## src/rtl/ghost_pkg.sv

```systemverilog
// Shared ghost definitions: direction codes, life-cycle states, position widths.
package ghost_pkg;

  localparam int X_W = 11;
  localparam int Y_W = 10;

  localparam logic [3:0] DIR_NONE = 4'b0000;
  localparam logic [3:0] RIGHT    = 4'b0001;
  localparam logic [3:0] UP       = 4'b0010;
  localparam logic [3:0] DOWN     = 4'b0100;
  localparam logic [3:0] LEFT     = 4'b1000;

  typedef enum logic [1:0] {
    GS_HOME    = 2'd0,
    GS_EXIT    = 2'd1,
    GS_ROAM    = 2'd2,
    GS_RESPAWN = 2'd3
  } ghost_state_t;

  // True when exactly one direction bit is set.
  function automatic logic is_onehot4(input logic [3:0] d);
    return (d != 4'b0000) && ((d & (d - 4'd1)) == 4'b0000);
  endfunction

endpackage

```

## src/rtl/ghost_step.sv

```systemverilog
// One-step position update for a one-hot direction, with horizontal wrap.
module ghost_step
  import ghost_pkg::*;
#(
  parameter int STEP     = 1,
  parameter int SCREEN_W = 640
) (
  input  logic [X_W-1:0] pos_x,
  input  logic [Y_W-1:0] pos_y,
  input  logic [3:0]     dir,
  output logic [X_W-1:0] next_x,
  output logic [Y_W-1:0] next_y
);

  localparam logic [X_W-1:0] STEP_X = X_W'(STEP);
  localparam logic [Y_W-1:0] STEP_Y = Y_W'(STEP);
  localparam logic [X_W-1:0] LAST_X = X_W'(SCREEN_W - STEP);

  // Apply one step; x wraps at the screen edges, y never wraps.
  always_comb begin
    next_x = pos_x;
    next_y = pos_y;
    case (dir)
      RIGHT: next_x = (pos_x == LAST_X) ? '0 : pos_x + STEP_X;
      LEFT:  next_x = (pos_x == '0) ? LAST_X : pos_x - STEP_X;
      UP:    next_y = pos_y - STEP_Y;
      DOWN:  next_y = pos_y + STEP_Y;
      default: ;
    endcase
  end

endmodule

```

## src/rtl/ghost_motion.sv

```systemverilog
// Ghost position and life-cycle controller driven by the steering interface.
module ghost_motion
  import ghost_pkg::*;
#(
  parameter int START_X       = 320,
  parameter int START_Y       = 240,
  parameter int EXIT_Y        = 208,
  parameter int TILE_LOG2     = 4,
  parameter int STEP          = 1,
  parameter int SCREEN_W      = 640,
  parameter int RELEASE_TICKS = 120,
  parameter int RESPAWN_TICKS = 60
) (
  input  logic           clk,
  input  logic           rst_n,
  input  logic           move_tick,
  input  logic [3:0]     move_direction,
  input  logic [3:0]     valid_moves,
  input  logic           caught,
  output logic [X_W-1:0] ghost_pos_x,
  output logic [Y_W-1:0] ghost_pos_y,
  output logic [3:0]     prev_direction,
  output logic [1:0]     ghost_state,
  output logic           stalled
);

  localparam int CNT_MAX = (RELEASE_TICKS > RESPAWN_TICKS) ? RELEASE_TICKS : RESPAWN_TICKS;
  localparam int CNT_W   = (CNT_MAX > 1) ? $clog2(CNT_MAX) : 1;

  localparam logic [X_W-1:0]   HOME_X      = X_W'(START_X);
  localparam logic [Y_W-1:0]   HOME_Y      = Y_W'(START_Y);
  localparam logic [Y_W-1:0]   EXIT_Y_V    = Y_W'(EXIT_Y);
  localparam logic [CNT_W-1:0] RELEASE_END = CNT_W'(RELEASE_TICKS - 1);
  localparam logic [CNT_W-1:0] RESPAWN_END = CNT_W'(RESPAWN_TICKS - 1);

  ghost_state_t     state_q, state_nxt;
  logic [CNT_W-1:0] cnt_q, cnt_nxt;
  logic [X_W-1:0]   x_nxt, step_x;
  logic [Y_W-1:0]   y_nxt, step_y;
  logic [3:0]       prev_nxt, step_dir;
  logic             stalled_nxt;
  logic             aligned, req_ok, prev_ok;

  assign aligned = (ghost_pos_x[TILE_LOG2-1:0] == '0) && (ghost_pos_y[TILE_LOG2-1:0] == '0);
  assign req_ok  = aligned && is_onehot4(move_direction) && ((move_direction & valid_moves) != 4'b0000);
  assign prev_ok = (prev_direction != DIR_NONE) &&
                   (!aligned || ((prev_direction & valid_moves) != 4'b0000));

  // Direction actually taken this tick: forced UP while exiting, steering choice while roaming.
  always_comb begin
    step_dir = DIR_NONE;
    case (state_q)
      GS_EXIT: step_dir = UP;
      GS_ROAM: begin
        if (req_ok)       step_dir = move_direction;
        else if (prev_ok) step_dir = prev_direction;
      end
      default: ;
    endcase
  end

  ghost_step #(
    .STEP     (STEP),
    .SCREEN_W (SCREEN_W)
  ) u_step (
    .pos_x  (ghost_pos_x),
    .pos_y  (ghost_pos_y),
    .dir    (step_dir),
    .next_x (step_x),
    .next_y (step_y)
  );

  // Life-cycle transitions and position updates; caught pre-empts any tick.
  always_comb begin
    state_nxt   = state_q;
    cnt_nxt     = cnt_q;
    x_nxt       = ghost_pos_x;
    y_nxt       = ghost_pos_y;
    prev_nxt    = prev_direction;
    stalled_nxt = 1'b0;
    if (caught && (state_q != GS_RESPAWN)) begin
      state_nxt = GS_RESPAWN;
      cnt_nxt   = '0;
      x_nxt     = HOME_X;
      y_nxt     = HOME_Y;
      prev_nxt  = DIR_NONE;
    end else if (move_tick) begin
      case (state_q)
        GS_HOME: begin
          if (cnt_q == RELEASE_END) begin
            state_nxt = GS_EXIT;
            cnt_nxt   = '0;
          end else begin
            cnt_nxt = cnt_q + 1'b1;
          end
        end
        GS_EXIT: begin
          y_nxt    = step_y;
          prev_nxt = UP;
          if (step_y == EXIT_Y_V) state_nxt = GS_ROAM;
        end
        GS_ROAM: begin
          if (step_dir != DIR_NONE) begin
            x_nxt    = step_x;
            y_nxt    = step_y;
            prev_nxt = step_dir;
          end else begin
            stalled_nxt = 1'b1;
          end
        end
        GS_RESPAWN: begin
          if (cnt_q == RESPAWN_END) begin
            state_nxt = GS_HOME;
            cnt_nxt   = '0;
          end else begin
            cnt_nxt = cnt_q + 1'b1;
          end
        end
        default: ;
      endcase
    end
  end

  // State and output registers; asynchronous reset restores the house start.
  always_ff @(posedge clk or negedge rst_n) begin
    if (!rst_n) begin
      state_q        <= GS_HOME;
      cnt_q          <= '0;
      ghost_pos_x    <= HOME_X;
      ghost_pos_y    <= HOME_Y;
      prev_direction <= DIR_NONE;
      stalled        <= 1'b0;
    end else begin
      state_q        <= state_nxt;
      cnt_q          <= cnt_nxt;
      ghost_pos_x    <= x_nxt;
      ghost_pos_y    <= y_nxt;
      prev_direction <= prev_nxt;
      stalled        <= stalled_nxt;
    end
  end

  assign ghost_state = state_q;

endmodule

```

## config.mk

```make
export PLATFORM = ihp-sg13g2
export DESIGN_NAME = ghost_motion
export DESIGN_NICKNAME = d
export VERILOG_FILES = /design/src/rtl/ghost_pkg.sv /design/src/rtl/ghost_step.sv /design/src/rtl/ghost_motion.sv
export SDC_FILE = /design/constraint.sdc
export NUM_CORES = 1
export LEC_CHECK = 0
export BUFFER_PORTS_ARGS = -buffer_cell sg13g2_buf_2
export CORE_ASPECT_RATIO = 1.75
export CORE_MARGIN = 17
export CORE_UTILIZATION = 60
export CTS_CLUSTER_DIAMETER = 50
export CTS_CLUSTER_SIZE = 5
export DETAILED_ROUTE_END_ITERATION = 8
export PLACE_DENSITY = 0.83
export SYNTH_ARGS = -nofsm -noshare
export SYNTH_HDL_FRONTEND = slang
export SYNTH_SLANG_ARGS = --single-unit
```

## constraint.sdc

```tcl
create_clock -name clk -period 4.02 [get_ports clk]
set_input_delay 0.402 -clock clk [delete_from_list [all_inputs] [get_ports clk]]
set_output_delay 0.402 -clock clk [all_outputs]
set_load 0.01 [all_outputs]
```

==> results of run 1 <==
sequential cells by signal, summed over array words and instances (netlist names):
| signal | flops |
|---|---|
| ghost_pos_x | 11 |
| ghost_pos_y | 10 |
| cnt_q | 7 |
| prev_direction | 4 |
| ghost_state | 2 |
| stalled | 1 |
area by class of cell:
cell class,count,area [µm²],area share (%)
inverter,19,103.4,1.849
multi-input combinational,310,3139,56.13
clock buffer,9,130.6,2.336
sequential,35,1715,30.66
timing repair buffer,56,477.2,8.533
clock inverter,5,27.22,0.4867
power groups by stage:
stage | clock network, mW | registers (mW) | logic [mW]
5_1_grt | 0.195 | 0.627 | 0.401
4_1_cts | 0.180 | 0.618 | 0.357
3_3_place_gp | 0 | 0.620 | 0.347
2_1_floorplan | 0 | 0.601 | 0.306
3_5_place_dp | 0 | 0.623 | 0.355
6_report | 0.175 | 0.618 | 0.359
routing by layer:
layer	vias up	track usage [%]
Metal2	1358	26.30
Metal4	0	1.326
Metal3	144	11.27
Metal5	-	0
Metal1	1494	-
cells by family after synthesis:
group	after synthesis	share of synthesized area (%)
flip-flops	35	31.92
buffers and inverters	57	9.659
AND/OR/NAND/NOR	189	32.86
multiplexers	3	1.419
XOR/XNOR	21	5.674
AO/OA/AOI/OAI	97	18.47
cell usage in the layout (no fill, tap or decap), types with 12 or more instances in the layout:
cell      count
nor2_1       43
buf_2        39
a21oi_1      37
o21ai_1      30
nor3_1       22
nand2_1      29
nand2b_1     12
a21o_1       14
buf_1        17
dfrbpq_1     35
nand3_1      16
xnor2_1      19
inv_1        24
nand4_1      12
worst max-delay path: stages, from the launching register on:
cell	delay (ns)
dfrbpq_1	0.26
nor4_2	0.30
buf_1	0.20
nand2_1	0.11
a221oi_1	0.35
nor3_1	0.13
a21o_1	0.21
nor4_2	0.39
buf_1	0.24
nand4_1	0.15
a21oi_1	0.12
xnor2_1	0.11
nor2_1	0.04
worst paths after layout:
path	from	end	slack (ns)	depth (start not counted)
worst max register to register	ghost_pos_y[0]	ghost_pos_x[5]	1.28	12
min in group asynchronous	rst_n	ghost_pos_y[4]	0.37	1
worst max-delay path	ghost_pos_y[0]	ghost_pos_x[5]	1.28	12
worst min register to register	cnt_q[6]	cnt_q[6]	0.32	2
worst min-delay path	cnt_q[6]	cnt_q[6]	0.32	2
max in group asynchronous	rst_n	ghost_pos_x[4]	3.08	3
metrics by stage:
stage	power [mW]	std cells	area (µm²)	util (%)	hold slack, ns
after CTS	1.154	434	5592	65.08	0.3298
after global placement	0.9670	420	5434	63.24	0.3126
final	1.153	434	5592	65.08	0.3231
after floorplan	0.9068	402	5372	-	0.2912
after detailed placement	0.9784	420	5434	63.24	0.3177
after global routing	1.223	434	5592	65.08	0.3447
==> run summary, run 1 <==
## Routing
• **number of vias in the routed layout** 2996
• **Pre-antenna DRT Iters** 4
• **count of antenna-violating nets left after detailed routing** 0
• **uppermost metal layer occupied by signal nets** Metal4
• **Iter 0 DRT Violations** 323
• **Metal3 routed wirelength** 3.716 mm
• **routed wire length per instance** 24.81 µm
• **routed wire length** 10.77 mm
• **DR vias/cell** 6.903
• **DRC violations left** 0
• **total routed wire length on the Metal2 layer** 6.072 mm
• **Metal4 WL** 980 µm

## Timing
• **normalized max-slew margin** 81.01%
• **final hold violation count** 0
• **final setup vio count** 0
• **post-route clock period utilization** 68.20%
• **total negative setup slack** 0 ns
• **maximum clock skew at final layout** 0.008093 ns
• **unrepaired setup endpoints after global routing** no
• **pins over their fanout limit** 0
• **Worst Max-Slew Pin Slew** 0.4762 ns
• **Max Freq** 0.3648 GHz
• **worst-case setup margin in the final layout** 1.278 ns
• **final max-slew violation count** 0
• **final critical path time including I/O delays and setup** 2.742 ns

## Synthesis
• **count of mapped cells out of synthesis** 402
• **top-area cell type share of the netlist area** 31.92%
• **list of most frequent post-synthesis cells** nor2_1 (43), a21oi_1 (37), dfrbpq_1 (35)
• **count of yosys warnings during synthesis** 1
• **total of flip-flops plus latches after synthesis** 35
• **post-synthesis area per instance** 13.36 µm²
• **fraction of the yosys area taken by sequential cells** 31.92%
• **synth top area cells** dfrbpq_1 (32%), a21oi_1 (6.2%), nor2_1 (5.8%)
• **Syn Std Cell Area** 5372 µm²
• **post-synth top area cell** dfrbpq_1
• **count of unique library cells instantiated by Yosys** 36
• **Synthesized Nets** 414
• **Top FF cell, synth** dfrbpq_1
• **dominant cell by count in the synthesized netlist** nor2_1

## Placed design
• **gpl congestion** 0.5019
• **pre-CTS setup slack** 1.370 ns
• **number of buffer cells added on primary ports** 39
• **post-detailed-placement half-perimeter wirelength** 8.637 mm

## Floorplanning
• **Die Span X** 105.5 µm
• **I/O pin count** 40
• **area inside the core boundary** 8593 µm²
• **overall die area** 16800 µm²
• **cell row count** 32
• **die extent in y** 159.2 µm
• **initial standard-cell utilization of the core** 62.52%
• **count of inserted tapcells** 0

## Clock network
• **insertion delay to the later sink of the worst-skew pair** 0.23 ns
• **total of hold buffers inserted after clock tree synthesis** 0
• **clock tree root driver cell** buf_4
• **number of gates given a new drive strength after cts** 0
• **clock-pin slew of the registers on the worst-case setup and hold paths** 0.04 ns
• **number of setup buffers added after CTS** 0
• **clock sink count** 35
• **maximum clock path buffer count** 2
• **count of H-tree levels built during CTS** 3
• **number of buffers created by CTS** 9
• **clock tree from TritonCTS** built

## Critical path
• **critical setup path kind** flop to flop
• **required time of the critical path** 4.13 ns
• **signal arrival time at the worst endpoint** 2.85 ns
• **Max Fanout on Critical Path** 8
• **critical path capture point type** flop
• **kind of start point of the critical path** flop

## Status
• **run status** finished clean

## Final layout
• **nets@finish** 443
• **fraction of final layout cells with drive strength greater than 1** 13.13%
• **diodes inserted** 0
• **area added between synthesis and finish** 4.086%
• **number of filler cells placed in the layout** 480

## Worst hold path
• **Tightest Hold Check Type** flop to flop

## Global route
• **vias in the first global route** 2767
• **GRT Util Overall** 9.308%
• **grt ovf** 0
• **wire length of the first global-routing pass** 17.47 mm
• **antenna violations before repair** 0
• **largest net degree at the start of global routing** 9

## Pwr
• **internal power summed over all cells** 0.7834 mW
• **sw frac** 32.03%
• **peak supply drop** 3189 µV
• **clock share of power** 15.2%
• **fraction of power consumed by sequential logic** 53.6%
• **PwrDens** 206.2 nW/µm²
• **Static Leak** 207.1 nW
• **Comb pwr share** 31.2%
• **reported net switching power** 0.3693 mW

## Flow run
• **maxcap violations** 0

(Power assumes the default switching activity.)
==> inputs of run 2 (changes only) <==
- ABC_AREA: not set -> 1
- CORE_UTILIZATION: 60 -> 53
- PLACE_DENSITY: 0.83 -> 0.78
- clock period: 4.02 -> 2.5 ns (I/O delays scaled with it)
==> run 2 against run 1 <==
  * The run now ends with negative setup slack unresolved
  * Register-to-register slack lost 1.3 ns
  * Clock power grew 54%
  * Synthesized cell count shrank 1.5%
  * Via count grew 1.1%
  * Non-clock buffer count grew 47
  * Sequential share of layout area shrank 1.1 points
  * Clock skew shrank 0.0031 ns
  * Flip-flop and latch count is the same
  * Routed wire length shrank 3.2%
  * Setup slack lost 1.3 ns
  * Critical endpoint is now prev_direction[2]
==> run summary, run 2 <==
## Floorplanning
• **overall die area** 16760 µm², -0.24%
• **die extent in y** 159.0 µm, -0.13%
• **Die Span X** 105.4 µm, -0.11%
• **initial standard-cell utilization of the core** 55.05%, -7.5 points
• **count of inserted tapcells** 0, unchanged
• **I/O pin count** 40, unchanged
• **cell row count** 32, unchanged
• **area inside the core boundary** 8593 µm², unchanged

## Synthesis
• **Syn Std Cell Area** 4730 µm², -12%
• **Synthesized Nets** 408, -1.4%
• **Top FF cell, synth** dfrbpq_1
• **post-synthesis area per instance** 11.94 µm², -11%
• **top-area cell type share of the netlist area** 36.25%, +4.3 points
• **count of mapped cells out of synthesis** 396, -1.5%
• **list of most frequent post-synthesis cells** nand2_1 (75), inv_1 (63), nor2_1 (40)
• **post-synth top area cell** dfrbpq_1
• **dominant cell by count in the synthesized netlist** nand2_1
• **count of unique library cells instantiated by Yosys** 26, -28%
• **fraction of the yosys area taken by sequential cells** 36.25%, +4.3 points
• **synth top area cells** dfrbpq_1 (36%), nand2_1 (12%), inv_1 (7.2%)
• **total of flip-flops plus latches after synthesis** 35, unchanged
• **count of yosys warnings during synthesis** 1, unchanged

## Critical path
• **worst-path cell with the longest stage delay** dfrbpq_2
• **Max Fanout on Critical Path** 5, -3
• **crit path launch** ghost_pos_x[1]
• **kind of cell with the highest combined delay on the critical path** buffers and inverters
• **worst-case register-to-register setup slack** -0.04 ns, -1.32 ns
• **destination of the worst register-to-register timing path** prev_direction[2]
• **critical path's most frequent cell** buf_1
• **critical path capture point type** flop
• **signal arrival time at the worst endpoint** 2.64 ns, -0.21 ns
• **number of cells traversed by the worst register-to-register path** 29, +17
• **FF-to-FF Start** ghost_pos_x[1]
• **count of buffering cells on the critical path with inverters included** 21, +19
• **kind of start point of the critical path** flop
• **required time of the critical path** 2.60 ns, -1.53 ns
• **Worst path max stage delay** 0.20 ns, -0.19 ns
• **critical setup path kind** flop to flop

## Global route
• **vias in the first global route** 2544, -8.1%
• **grt ovf** 0, unchanged
• **largest net degree at the start of global routing** 9, unchanged
• **antenna violations before repair** 0, unchanged
• **wire length of the first global-routing pass** 15.26 mm, -13%
• **GRT Util Overall** 8.015%, -1.3 points

## Final layout
• **register cell area after layout** 1720 µm², +0.32%
• **number of filler cells placed in the layout** 450, -6.3%
• **nets@finish** 520, +17%
• **diodes inserted** 0, unchanged
• **leading cell types in the layout, fill and taps excluded** inv_1 (68), nand2_1 (62), buf_1 (60)
• **fraction of final layout cells with drive strength greater than 1** 21.92%, +8.8 points
• **Largest register FFs** 11, unchanged
• **area of the multi-input gates** 2762 µm², -12%
• **Biggest register** ghost_pos_x
• **area added between synthesis and finish** 23.09%
• **most common cell after layout, fill and taps aside** inv_1
• **Largest regs** ghost_pos_x x11, ghost_pos_y x10, cnt_q x7

## Routing
• **Iter 0 DRT Violations** 239, -26%
• **routed wire length** 10.43 mm, -3.2%
• **number of vias in the routed layout** 3030, +1.1%
• **count of antenna-violating nets left after detailed routing** 0, unchanged
• **DR vias/cell** 5.930, -14%
• **DRC violations left** 0, unchanged
• **routed wire length per instance** 20.41 µm, -18%
• **Pre-antenna DRT Iters** 4, unchanged

## Timing
• **post-route clock period utilization** 101.5%, +33 points
• **final critical path time including I/O delays and setup** 2.538 ns, -0.2033 ns
• **worst-case hold slack** 0.1820 ns, -0.1411 ns
• **maximum clock skew at final layout** 0.005014 ns, -0.003079 ns
• **pins over their fanout limit** 0, unchanged
• **normalized max-slew margin** 82.02%, +1.0 points
• **Worst Max-Slew Pin Slew** 0.4508 ns, -0.02541 ns
• **worst-case setup margin in the final layout** -0.03829 ns, -1.317 ns
• **final max-slew violation count** 0, unchanged
• **final hold violation count** 0, unchanged
• **Max Freq** 0.3940 GHz, +8.0%
• **unrepaired setup endpoints after global routing** yes
• **final setup vio count** 1, +1

## Clock network
• **clock sink count** 35, unchanged
• **total of hold buffers inserted after clock tree synthesis** 0, unchanged
• **clock-pin slew of the registers on the worst-case setup and hold paths** 0.04 ns, about the same
• **maximum clock path buffer count** 2, unchanged
• **clock tree root driver cell** buf_4
• **number of buffers created by CTS** 9, unchanged
• **insertion delay to the later sink of the worst-skew pair** 0.22 ns, about the same
• **clock tree from TritonCTS** built
• **count of H-tree levels built during CTS** 3, unchanged

## Placed design
• **number of buffer cells added on primary ports** 39, unchanged
• **post-detailed-placement half-perimeter wirelength** 7.954 mm, -7.9%
• **gpl congestion** 0.4943, -1.5%

## Worst hold path
• **number of stages on the worst hold path** 2, unchanged
• **worst min-delay path endpoint** stalled
• **worst hold start** caught
• **Tightest Hold Check Type** input port to flop

## Status
• **run status** finished with violations
• **violations in the final reports** negative setup slack

## Flow run
• **maxcap violations** 0, unchanged

## Pwr
• **reported net switching power** 1.083 mW, +190%
• **PwrDens** 467.0 nW/µm², +130%
• **fraction of power consumed by sequential logic** 39.0%, -15 points
• **Static Leak** 202.0 nW, -2.5%
• **sw frac** 39.82%, +7.8 points
• **peak supply drop** 5362 µV, +68%
• **clock share of power** 9.9%, -5.3 points
• **Total Power** 2.719 mW, +140%
• **Comb pwr share** 51.1%, +20 points
• **internal power summed over all cells** 1.636 mW, +110%

run 2: how the worst max path moves through the flow:
stage,to,cells after the start
after floorplan,ghost_state[0],27
after detailed placement,ghost_state[0],27
after CTS,ghost_state[0],28
after global placement,ghost_state[0],28
final,prev_direction[2],29
after global routing,prev_direction[2],29
run 2: cell type report:
| cell class | instances | share of cell area (%) |
|---|---|---|
| Timing Repair Buffer | 103 | 14.18 |
| Clock buffer | 9 | 2.244 |
| Sequential cell | 35 | 29.54 |
| Clock inverter | 5 | 0.4674 |
| Multi-Input combinational cell | 294 | 47.43 |
| Inverter | 65 | 6.139 |
run 2: worst reg2reg max path, delay by kind of cell (launching register included):
family          cells  stage delay [ns]
buf+inv            21             1.47
simple gates        6             0.59
flops               1             0.20
compound gates      2             0.14
run 2: what timing repair did:
action	CTS	global route
setup buffers	0	38
gates resized for setup	0	35
endpoints found under the setup margin	0	5
run 2: metrics by stage:
stage	instances	worst slack [ns]	setup TNS [ns]	instance area [µm²]	utilization [%]
finish	511	-0.03829	-0.03829	5822	67.76
global route	511	-0.2053	-0.8459	5822	67.76
CTS	474	0.04103	0	5418	63.05
detailed placement	460	0.01300	0	5260	61.21
global placement	460	0.04959	0	5260	61.21
floorplan	396	0.3429	0	4730	-
run 2: metal layers:
layer	GRT usage [%]	wire length, µm	vias to the layer above
Metal3	10.10	3451	138
Metal2	23.29	5870	1345
Metal4	0	1063	8
Metal1	-	-	1539
Metal5	0	43	-
run 2: cell families after synthesis:
| family | after synthesis | synth area share (%) |
|---|---|---|
| AO/OA/AOI/OAI | 74 | 14.92 |
| XOR/XNOR | 11 | 3.376 |
| buffers and inverters | 67 | 8.017 |
| flip-flops | 35 | 36.25 |
| AND/OR/NAND/NOR | 209 | 37.44 |
run 2: power by group through the flow:
stage                     combinational (mW)  sequential [mW]  clock [mW]
final                                   1.39             1.06       0.270
after global routing                    1.55             1.07       0.302
after CTS                               1.22             1.06       0.276
after detailed placement                1.22             1.06           0
after global placement                  1.20             1.06           0
after floorplan                        0.807             1.08           0
